[src/rtl/shift_reg_var_delay.sv]
// Valid-gated delay line with a runtime-selectable output tap (0..MaxDepth),
// global stall, flush and an occupancy count over all physical stages.

module shift_reg_var_delay_stage #(
    parameter int Width = 32
) (
    input  logic             clk_i,
    input  logic             rst_i,
    input  logic             en_i,
    input  logic             flush_i,
    input  logic             v_in,
    input  logic [Width-1:0] d_in,
    output logic             v_q,
    output logic [Width-1:0] d_q
);

    // Data only moves behind a valid item, so bubbles leave the last payload parked.
    always_ff @(posedge clk_i) begin
        if (rst_i) begin
            v_q <= 1'b0;
            d_q <= '0;
        end else if (flush_i) begin
            v_q <= 1'b0;
        end else if (en_i) begin
            v_q <= v_in;
            if (v_in) d_q <= d_in;
        end
    end

endmodule

module shift_reg_var_delay #(
    parameter  int Width    = 32,
    parameter  int MaxDepth = 8,
    localparam int DepthW   = $clog2(MaxDepth + 1)
) (
    input  logic              clk_i,
    input  logic              rst_i,
    input  logic              en_i,
    input  logic              flush_i,
    input  logic [DepthW-1:0] depth_i,
    input  logic              valid_i,
    input  logic [Width-1:0]  data_i,
    output logic              valid_o,
    output logic [Width-1:0]  data_o,
    output logic [DepthW-1:0] count_o,
    output logic              depth_err_o
);

    localparam logic [DepthW-1:0] MaxDepthD = DepthW'(MaxDepth);

    // Index 0 is the live input; index k is physical stage k.
    logic [MaxDepth:0]            vld_pipe;
    logic [MaxDepth:0][Width-1:0] dat_pipe;
    logic [DepthW-1:0]            de;
    logic [DepthW-1:0]            cnt;

    assign vld_pipe[0] = valid_i;
    assign dat_pipe[0] = data_i;

    for (genvar k = 1; k <= MaxDepth; k++) begin : g_stage
        shift_reg_var_delay_stage #(.Width(Width)) u_stage (
            .clk_i   (clk_i),
            .rst_i   (rst_i),
            .en_i    (en_i),
            .flush_i (flush_i),
            .v_in    (vld_pipe[k-1]),
            .d_in    (dat_pipe[k-1]),
            .v_q     (vld_pipe[k]),
            .d_q     (dat_pipe[k])
        );
    end

    assign depth_err_o = (depth_i > MaxDepthD);
    assign de          = depth_err_o ? MaxDepthD : depth_i;

    // Tap 0 bypasses the registers but still honours stall, flush and reset.
    always_comb begin
        valid_o = 1'b0;
        data_o  = data_i;
        if (de == '0) begin
            valid_o = valid_i & en_i & ~flush_i & ~rst_i;
        end else begin
            valid_o = vld_pipe[de];
            data_o  = dat_pipe[de];
        end
    end

    always_comb begin
        cnt = '0;
        for (int k = 1; k <= MaxDepth; k++) cnt = cnt + DepthW'(vld_pipe[k]);
    end

    assign count_o = cnt;

endmodule
[config.mk]
export PLATFORM = ihp-sg13g2
export DESIGN_NAME = shift_reg_var_delay
export DESIGN_NICKNAME = d
export VERILOG_FILES = /design/src/rtl/shift_reg_var_delay.sv
export SDC_FILE = /design/constraint.sdc
export NUM_CORES = 1
export LEC_CHECK = 0
export BUFFER_PORTS_ARGS = -buffer_cell sg13g2_buf_4
export CORE_UTILIZATION = 54
export CTS_CLUSTER_DIAMETER = 50
export CTS_CLUSTER_SIZE = 5
export DETAILED_ROUTE_END_ITERATION = 10
export HOLD_SLACK_MARGIN = 0.05
export PLACE_DENSITY = 0.77
export SYNTH_ARGS = -nofsm -noshare
export SYNTH_HDL_FRONTEND = slang
export SYNTH_SLANG_ARGS = --single-unit
[constraint.sdc]
create_clock -name clk_i -period 2.19 [get_ports clk_i]
set_clock_uncertainty 0.15 [all_clocks]
set_input_delay 0.438 -clock clk_i [delete_from_list [all_inputs] [get_ports clk_i]]
set_output_delay 0.438 -clock clk_i [all_outputs]
set_load 0.02 [all_outputs]
==> flow_summary.json, run 1 <==
{
  "hold_viol": 0,
  "syn2layout_area_growth_pct": 26.3,
  "p_sw_share_pct": 15.7,
  "dr.first_iter.drc_count": 845,
  "ioPinCount": 79,
  "seqPwrFrac_pct": 51.2,
  "die_w_um": 250,
  "cap_violations": 0,
  "clock_path_buffers": 3,
  "die-area_um2": 62700,
  "drtPass1Iterations": 5,
  "dp_hpwl_um": 41800,
  "max_stage_delay_ns": 0.22,
  "io_buffer_count": 78,
  "crit_chain": "xnor2_1 > xnor2_1 > mux2_1 > a21o_2 > nor3_2 > xor2_1 > buf_4",
  "drv_slew": 0,
  "hp-class": "input port to register",
  "yosysWarnings": 1,
  "path_class": "register to primary output",
  "synth_seq_cells": 264,
  "synth_area_leader_cell": "dfrbpq_1",
  "rows": 56,
  "drc": 0,
  "synth_area_um2": 25100,
  "critPathLaunchType": "register",
  "hold_path_depth": 2,
  "wl_um": 55900,
  "status": "finished clean",
  "netlist_instances": 1524,
  "initial_core_util_pct": 55.1,
  "p_leak_nw": 1070,
  "synth_common_cells": "nand2_1 (572), a21oi_1 (305), dfrbpq_1 (264), buf_1 (81), mux4_1 (55)",
  "r2r_cells": 6,
  "period_needed_ns": 2.13,
  "grt_pass1_wl_um": 86900,
  "tightest_slew_ns": 0.438,
  "worstReg2RegEnd": "g_stage[6].u_stage.d_q[25]$_SDFFE_PP0P_",
  "via_per_inst": 6.02,
  "synth_top_area_share_pct": 51.6,
  "fin_util_pct": 69.6,
  "drv_fanout": 0,
  "r2r_setup_slack_ns": 0.69,
  "nets": 2051,
  "end_kind": "primary output",
  "nWellTaps": 0,
  "powerDensity_nw_per_um2": 405,
  "core_area_um2": 45500,
  "cp.required_ns": 1.60,
  "die_h_um": 250,
  "nFillCells": 2073,
  "overflow": 0,
  "final_area_um2": 31700,
  "max_slew_margin_pct": 82.5,
  "routedWlPerCell_um": 27.8,
  "fin_crit_sh_pct": 97.3,
  "min_from": "rst_i",
  "p_clk_share_pct": 44.7,
  "synthFlopType": "dfrbpq_1",
  "p_switching_mw": 2.01,
  "vias": 12100,
  "antenna_cells": 0,
  "syn_area_per_cell_um2": 16.4,
  "antenna_left": 0,
  "multi_input_area_um2": 10900,
  "arrival_ns": 1.54,
  "cts-root-buf": "buf_8",
  "regArea_um2": 12900,
  "vdd_ir_drop_max_mv": 13.4,
  "comb_power_share_pct": 4.1,
  "cts_sinks": 264,
  "path_clk_slew_ns": 0.02,
  "cts_tree": "done",
  "internal_power_mw": 10.8,
  "synth_cell_types": 32,
  "synthMostInstantiatedCell": "nand2_1",
  "crit_fanout": 7,
  "grt_setup_unrepaired": "true",
  "yosysSeqAreaShare_pct": 51.6,
  "cp_common_cell": "xnor2_1",
  "cpMaxStageDelayCell": "dfrbpq_2",
  "numCtsBuffers": 63,
  "grt_usage_pct": 11.8,
  "layout-drive-gt1-share_pct": 10.4,
  "grt_pass1_vias": 12200,
  "fmax_mhz": 469,
  "grt_max_degree": 9,
  "timing.rr.start": "g_stage[5].u_stage.v_q$_SDFFE_PP0P_",
  "insertion_delay_ns": 0.33,
  "min_to": "g_stage[5].u_stage.d_q[8]$_SDFFE_PP0P_",
  "place_congestion": 0.501,
  "placed_cell_area_um2": 28800,
  "h-tree-depth": 3,
  "ys_top_cells_by_area": "dfrbpq_1 (52%), nand2_1 (17%), a21oi_1 (11%)",
  "antenna_found_initial": 0,
  "setup_viol": 0
}
worst max path at each step:
stage,start,end,slack (ns),cells after the start
2_1_floorplan,depth_i[2],data_o[21],0.26,6
3_3_place_gp,depth_i[0],data_o[10],0.14,8
3_5_place_dp,depth_i[0],data_o[27],0.07,10
4_1_cts,g_stage[6].u_stage.v_q$_SDFFE_PP0P_,count_o[1],0.0004,7
5_1_grt,g_stage[6].u_stage.v_q$_SDFFE_PP0P_,count_o[1],-0.08,7
6_report,g_stage[6].u_stage.v_q$_SDFFE_PP0P_,count_o[1],0.06,7
power by group through the flow:
stage / Combinational, mW / Sequential, mW / Clock, mW
2_1_floorplan: 0.334 / 6.62 / 0
3_3_place_gp: 0.501 / 6.62 / 0
3_5_place_dp: 0.506 / 6.62 / 0
4_1_cts: 0.511 / 6.57 / 5.73
5_1_grt: 0.567 / 6.57 / 5.92
6_report: 0.524 / 6.57 / 5.74
critical path: cells and delay by family, from the launching register on:
family          cells  cell delay [ns]
flops               1             0.22
compound gates      1             0.14
buf+inv             1             0.12
xor+xnor            3             0.44
simple gates        1             0.09
mux                 1             0.21
final cells by class:
cell class / instances / share of cell area (%)
timing repair buffer: 296 / 9.63
clock buffer: 66 / 8.77
sequential: 264 / 40.9
inverter: 3 / 0.0516
multi-input combinational: 1118 / 34.6
tie: 264 / 6.05
clock inverter: 3 / 0.0516
cell families (layout without fill, tap and decap cells):
logic type	count (synthesis)	in the layout	synth area share [%]
AND/OR/NAND/NOR	676	676	20.4
AO/OA/AOI/OAI	360	360	13.1
flip-flops	264	264	51.6
buffers and inverters	141	368	4.70
multiplexers	73	73	9.66
XOR/XNOR	9	9	0.521
other	1	264	0.0290
cells in the final DEF (no fill, tap or decap), types with 13 or more instances in the layout:
cell type  synthesis  routed
buf_8              1      20
a21oi_1          305     305
nand2b_1          23      23
mux2_1            18      18
buf_16             1      56
mux4_1            55      55
buf_1             81     161
o21ai_1           49      49
nor2_1            17      17
buf_2             54      31
tiehi              1     264
nand3_1           13      13
buf_4              1      94
nor2b_1           26      26
dfrbpq_1         264     260
nand2_1          572     572
per-layer routing:
metal	vias to the layer above	share of wire, %	global-route usage (%)	wire [um]
Metal5	-	0.13	0	72
Metal4	9	5.1	0.332	2830
Metal3	434	42	17.9	23500
Metal2	5594	53	30.4	29500
Metal1	6091	-	-	-
through the flow:
stage                     setup WS (ns)  instances  power [mW]  TNS (ns)  hold slack (ns)
after global routing            -0.0806       2014        13.1    -0.145           0.0997
after floorplan                   0.261       1787        6.95         0            0.128
final                            0.0582       2014        12.8         0            0.121
after detailed placement         0.0658       1936        7.13         0            0.141
after CTS                      0.000430       2008        12.8         0            0.107
after global placement            0.143       1934        7.12         0            0.135
timing repair:
action / CTS / global route
pin swaps: 3 / 4
setup buffers: 3 / 6
setup endpoints to repair: 1 / 4
hold buffers: 0 / 0
gates resized for setup: 2 / 8
state kept, by name, indices dropped and copies added (netlist names):
signal,count
g_stage.u_stage.d_q,256
g_stage.u_stage.v_q,8
Note: power is estimated with default switching activity, not from simulation.
==> inputs of run 2 (changes only) <==
Settings changed: PLACE_DENSITY 0.77 to 0.8.
Clock period 2.19 ns to 1.9 ns, I/O delays scaled along.
==> run 2 against run 1 <==
Effect of this change:
- first-iteration DRC count decreased by 4.3%
- worst setup slack got worse by 0.18 ns
- worst hold slack got worse by 0.048 ns
- largest cell class unchanged
- sequential power increased by 15%
- the run now ends with setup timing unresolved
- non-clock buffer count increased by 1
==> flow_summary.json, run 2 (same netlist as run 1, synthesis figures left out) <==
{
  "fin_crit_sh_pct": 107,
  "regMostFlops": "g_stage.u_stage.d_q",
  "grt_pass1_wl_um": 87100,
  "wl_um": 56100,
  "fmax_mhz": 494,
  "rows": 56,
  "end_kind": "primary output",
  "p_leak_nw": 1060,
  "numCtsBuffers": 63,
  "layout-drive-gt1-share_pct": 11.8,
  "drv_slew": 0,
  "insertion_delay_ns": 0.33,
  "period_needed_ns": 2.02,
  "cts_sinks": 264,
  "cts_tree": "done",
  "arrival_ns": 1.49,
  "cp-startpoint": "g_stage[6].u_stage.v_q$_SDFFE_PP0P_",
  "routedWlPerCell_um": 27.9,
  "grt_max_degree": 9,
  "hp-class": "input port to register",
  "vdd_ir_drop_max_mv": 21.6,
  "vias": 12200,
  "cap_violations": 0,
  "crit_fanout": 4,
  "dr.first_iter.drc_count": 809,
  "cts-root-buf": "buf_8",
  "min_from": "data_i[21]",
  "tns_ns": -0.241,
  "setup_viol": 3,
  "nets": 2052,
  "drc": 0,
  "antenna_found_initial": 0,
  "die_w_um": 250,
  "overflow": 0,
  "largest_reg_flops": 256,
  "cp.required_ns": 1.37,
  "violations": "setup timing",
  "die-area_um2": 62700,
  "place_congestion": 0.499,
  "via_per_inst": 6.08,
  "total_power_mw": 14.8,
  "status": "finished, violations left",
  "timing.rr.start": "g_stage[4].u_stage.v_q$_SDFFE_PP0P_",
  "drtPass1Iterations": 4,
  "grt_setup_unrepaired": "true",
  "antenna_left": 0,
  "h-tree-depth": 3,
  "regArea_um2": 12900,
  "antenna_cells": 0,
  "syn2layout_area_growth_pct": 28.4,
  "grt_pass1_vias": 12100,
  "largestRegisters": "g_stage.u_stage.d_q: 256 flops, g_stage.u_stage.v_q: 8 flops",
  "dp_hpwl_um": 41600,
  "nFillCells": 1986,
  "initial_core_util_pct": 55.1,
  "tightest_slew_ns": 0.334,
  "core_area_um2": 45500,
  "powerDensity_nw_per_um2": 461,
  "most-common-layout-cells": "nand2_1 (572), a21oi_1 (299), tiehi (264)",
  "final_common_cell": "nand2_1",
  "die_h_um": 250,
  "max_slew_margin_pct": 86.7,
  "drv_fanout": 0,
  "path_clk_slew_ns": 0.02,
  "fin_util_pct": 70.7,
  "io_buffer_count": 78,
  "setup_ws_ns": -0.125,
  "critPathLaunchType": "register",
  "grt_usage_pct": 11.8,
  "clock_path_buffers": 3,
  "nWellTaps": 0,
  "path_class": "register to primary output",
  "ioPinCount": 79,
  "multi_input_area_um2": 11000,
  "hold_viol": 0
}
## run 2: changes by cell type in the layout (fill, tap and decap cells not counted), moves of 4 or more
cell,previous run,this run
buf_8,20,39
buf_2,31,27
buf_1,161,138
a21oi_1,305,299
a21oi_2,0,6
## run 2: final timing paths
kind | endpoint | slack (ns) | depth (start not counted)
min reg2reg | g_stage[8].u_stage.d_q[4]$_SDFFE_PP0P_ | 0.15 | 2
max reg2reg | g_stage[5].u_stage.d_q[20]$_SDFFE_PP0P_ | 0.35 | 7
min | g_stage[1].u_stage.d_q[21]$_SDFFE_PP0P_ | 0.07 | 3
max | count_o[1] | -0.12 | 7
## run 2: what timing repair did
action | in CTS | in global routing
hold buffers | 0 | 3
pin swaps | 8 | 15
setup buffers | 5 | 6
resized for setup | 21 | 30
setup endpoints to repair | 13 | 23
endpoints found under the hold margin | 0 | 3
## run 2: routing by layer
layer / routed length [um] / global-route usage (%) / up-vias
Metal4: 2750 / 0.360 / 0
Metal1: - / - / 6108
Metal2: 29500 / 30.0 / 5666
Metal5: 0 / 0 / -
Metal3: 23900 / 18.0 / 473
## run 2: metrics by stage
stage | hold WS, ns | area (um2) | worst slack, ns | std cells
6_report | 0.0738 | 32200 | -0.125 | 2014
2_1_floorplan | 0.128 | 27000 | 0.0871 | 1787
3_3_place_gp | 0.137 | 28900 | -0.000992 | 1933
4_1_cts | 0.0534 | 31900 | -0.149 | 2006
5_1_grt | 0.0501 | 32200 | -0.261 | 2014
3_5_place_dp | 0.142 | 28900 | -0.0330 | 1933
## run 2: worst max-delay path, stage by stage, from the launching register on
cell and delay, ns:
dfrbpq_2 0.18, xnor2_1 0.11, xnor2_1 0.20, mux2_1 0.21
a21o_2 0.14, nor3_2 0.08, xor2_1 0.13, buf_4 0.12
## run 2: area by class of cell
type                       instances  area share, %
inverter                           3         0.0508
multi-input combinational       1118           34.2
timing repair buffer             297           11.0
sequential                       264           40.2
tie                              264           5.96
clock inverter                     2         0.0395
clock buffer                      66           8.63
## run 2: where the power goes
group	total, mW	internal [mW]	switching (mW)
clock	6.61	4.63	1.98
sequential	7.58	7.56	0.0127
combinational	0.646	0.314	0.332
==> inputs of run 3 (changes only) <==
Settings changed: CORE_MARGIN set to 20.
==> run 3 against run 2 <==
Effect of this change:
- the flow still finishes with violations (setup timing)
- sequential share of layout area is 0.32 points lower
- utilization grew 0.57 points
- clock-buffer cell count is the same
- combinational power is 3% higher
- maximum frequency grew 0.85%
- final cell count grew 1.4%
- worst hold slack better by 0.0015 ns
- flip-flop and latch count stayed put
- global-route usage about the same
- clock power about the same
- critical path type unchanged
==> flow_summary.json, run 3 (same netlist as run 1, synthesis figures left out) <==
{
  "crit_fanout": 3,
  "r2r_setup_slack_ns": 0.40,
  "total_power_mw": 14.9,
  "powerDensity_nw_per_um2": 459,
  "nets": 2075,
  "fmax_mhz": 498,
  "cp_common_cell": "xnor2_1",
  "drv_fanout": 0,
  "p_leak_nw": 1050,
  "hold_viol": 0,
  "setup_viol": 2,
  "r2r_cells": 5,
  "rows": 56,
  "hold_path_depth": 3,
  "routedWlPerCell_um": 28.9,
  "final_common_cell": "nand2_1",
  "largest_reg_flops": 256,
  "largestRegisters": "g_stage.u_stage.d_q: 256 flops, g_stage.u_stage.v_q: 8 flops",
  "antenna_left": 0,
  "place_inst": 1940,
  "max_stage_delay_ns": 0.19,
  "core_area_um2": 45500,
  "wl_um": 59000,
  "post-place-ws_ns": -0.0335,
  "drtPass1Iterations": 5,
  "grt_max_degree": 9,
  "worstReg2RegEnd": "g_stage[4].u_stage.d_q[19]$_SDFFE_PP0P_",
  "insertion_delay_ns": 0.33,
  "h-tree-depth": 3,
  "period_needed_ns": 2.01,
  "nWellTaps": 0,
  "initial_core_util_pct": 55.1,
  "setup_ws_ns": -0.108,
  "grt_usage_pct": 11.8,
  "drc": 0,
  "antenna_cells": 0,
  "tightest_slew_ns": 0.384,
  "grt_pass1_vias": 12300,
  "most-common-layout-cells": "nand2_1 (571), a21oi_1 (300), tiehi (264)",
  "min_from": "data_i[23]",
  "max_slew_margin_pct": 84.7,
  "place_congestion": 0.511,
  "hp-class": "input port to register",
  "final_cells": 2042,
  "vias": 12500,
  "numCtsBuffers": 64,
  "timing.rr.start": "g_stage[3].u_stage.v_q$_SDFFE_PP0P_",
  "antenna_found_initial": 0,
  "dr.first_iter.drc_count": 771,
  "layout-drive-gt1-share_pct": 12.5,
  "status": "finished, violations left",
  "path_clk_slew_ns": 0.02,
  "die_w_um": 255,
  "grt_pass1_wl_um": 89900,
  "regMostFlops": "g_stage.u_stage.d_q",
  "die-area_um2": 65200,
  "vdd_ir_drop_max_mv": 12.2,
  "overflow": 0,
  "cts_tree": "done",
  "dp_hpwl_um": 42700,
  "end_kind": "primary output",
  "cts_sinks": 264,
  "arrival_ns": 1.48,
  "cpMaxStageDelayCell": "dfrbpq_2",
  "syn2layout_area_growth_pct": 29.4,
  "die_h_um": 255,
  "cap_violations": 0,
  "ioPinCount": 79,
  "path_class": "register to primary output",
  "grt_setup_unrepaired": "true",
  "crit_chain": "xnor2_1 > xnor2_1 > buf_2 > xnor2_1 > buf_1 > nor3_2 > nor3_2 > xor2_1 > buf_4",
  "fin_crit_sh_pct": 106,
  "clock_path_buffers": 3,
  "drv_slew": 0,
  "via_per_inst": 6.11,
  "min_to": "g_stage[1].u_stage.d_q[23]$_SDFFE_PP0P_",
  "worst_hold_slack_ns": 0.0753,
  "violations": "setup timing",
  "io_buffer_count": 78,
  "cp.required_ns": 1.37,
  "cts-root-buf": "buf_8",
  "critPathLaunchType": "register"
}
-- run 3: changes by cell type in the layout (fill, tap and decap cells not counted), sizes merged --
| cell | previous run | this run |
|---|---|---|
| buf | 360 | 383 |
| dlygate4sd3 | 3 | 2 |
| inv | 5 | 11 |
-- run 3: critical path, delay by kind of cell, from the launching register on --
kind | cells | cell delay (ns)
xor+xnor | 4 | 0.47
simple gates | 2 | 0.15
flops | 1 | 0.19
buf+inv | 3 | 0.34
-- run 3: per-stage QoR --
stage / util, % / setup TNS (ns) / cell area, um2
after detailed placement: 64.0 / -0.0654 / 29100
after CTS: 70.7 / -0.230 / 32200
after global placement: 64.0 / -0.0101 / 29100
after global routing: 71.2 / -0.603 / 32400
final: 71.2 / -0.177 / 32400
after floorplan: - / 0 / 27000
-- run 3: worst max path at each step --
stage | cells past startpoint | slack [ns] | startpoint | endpoint
detailed placement | 7 | -0.03 | depth_i[2] | data_o[26]
finish | 9 | -0.11 | g_stage[6].u_stage.v_q$_SDFFE_PP0P_ | count_o[1]
global route | 9 | -0.23 | g_stage[6].u_stage.v_q$_SDFFE_PP0P_ | count_o[1]
CTS | 8 | -0.15 | g_stage[4].u_stage.v_q$_SDFFE_PP0P_ | count_o[1]
floorplan | 6 | 0.09 | depth_i[2] | data_o[21]
global placement | 7 | -0.008 | depth_i[2] | data_o[18]
-- run 3: area by class of cell --
class | count | area [um2]
Tie cell | 264 | 1920
Sequential cell | 264 | 12900
Clock inverter | 8 | 43.5
Clock buffer | 66 | 2780
Timing Repair Buffer | 319 | 3730
Multi-Input combinational cell | 1118 | 11000
Inverter | 3 | 16.3
Fill cell | 2022 | 13100
-- run 3: repair_timing --
action / 4_1_cts / 5_1_grt
setup buffers: 15 / 12
hold endpoints to repair: 4 / 1
hold buffers: 1 / 1
gates resized for setup: 17 / 17
endpoints found under the setup margin: 7 / 23
pin swaps: 10 / 7
-- run 3: report_power, final --
group	internal, mW	switching (mW)	total, mW
Sequential	7.56	0.0135	7.58
Clock	4.64	2.00	6.64
Combinational	0.322	0.341	0.663
-- run 3: layer usage --
| metal | global-route usage [%] | wire (um) | vias to the layer above |
|---|---|---|---|
| Metal5 | 0 | 84 | - |
| Metal4 | 0.681 | 3620 | 12 |
| Metal3 | 17.7 | 24700 | 522 |
| Metal2 | 30.2 | 30600 | 5795 |
| Metal1 | - | - | 6156 |
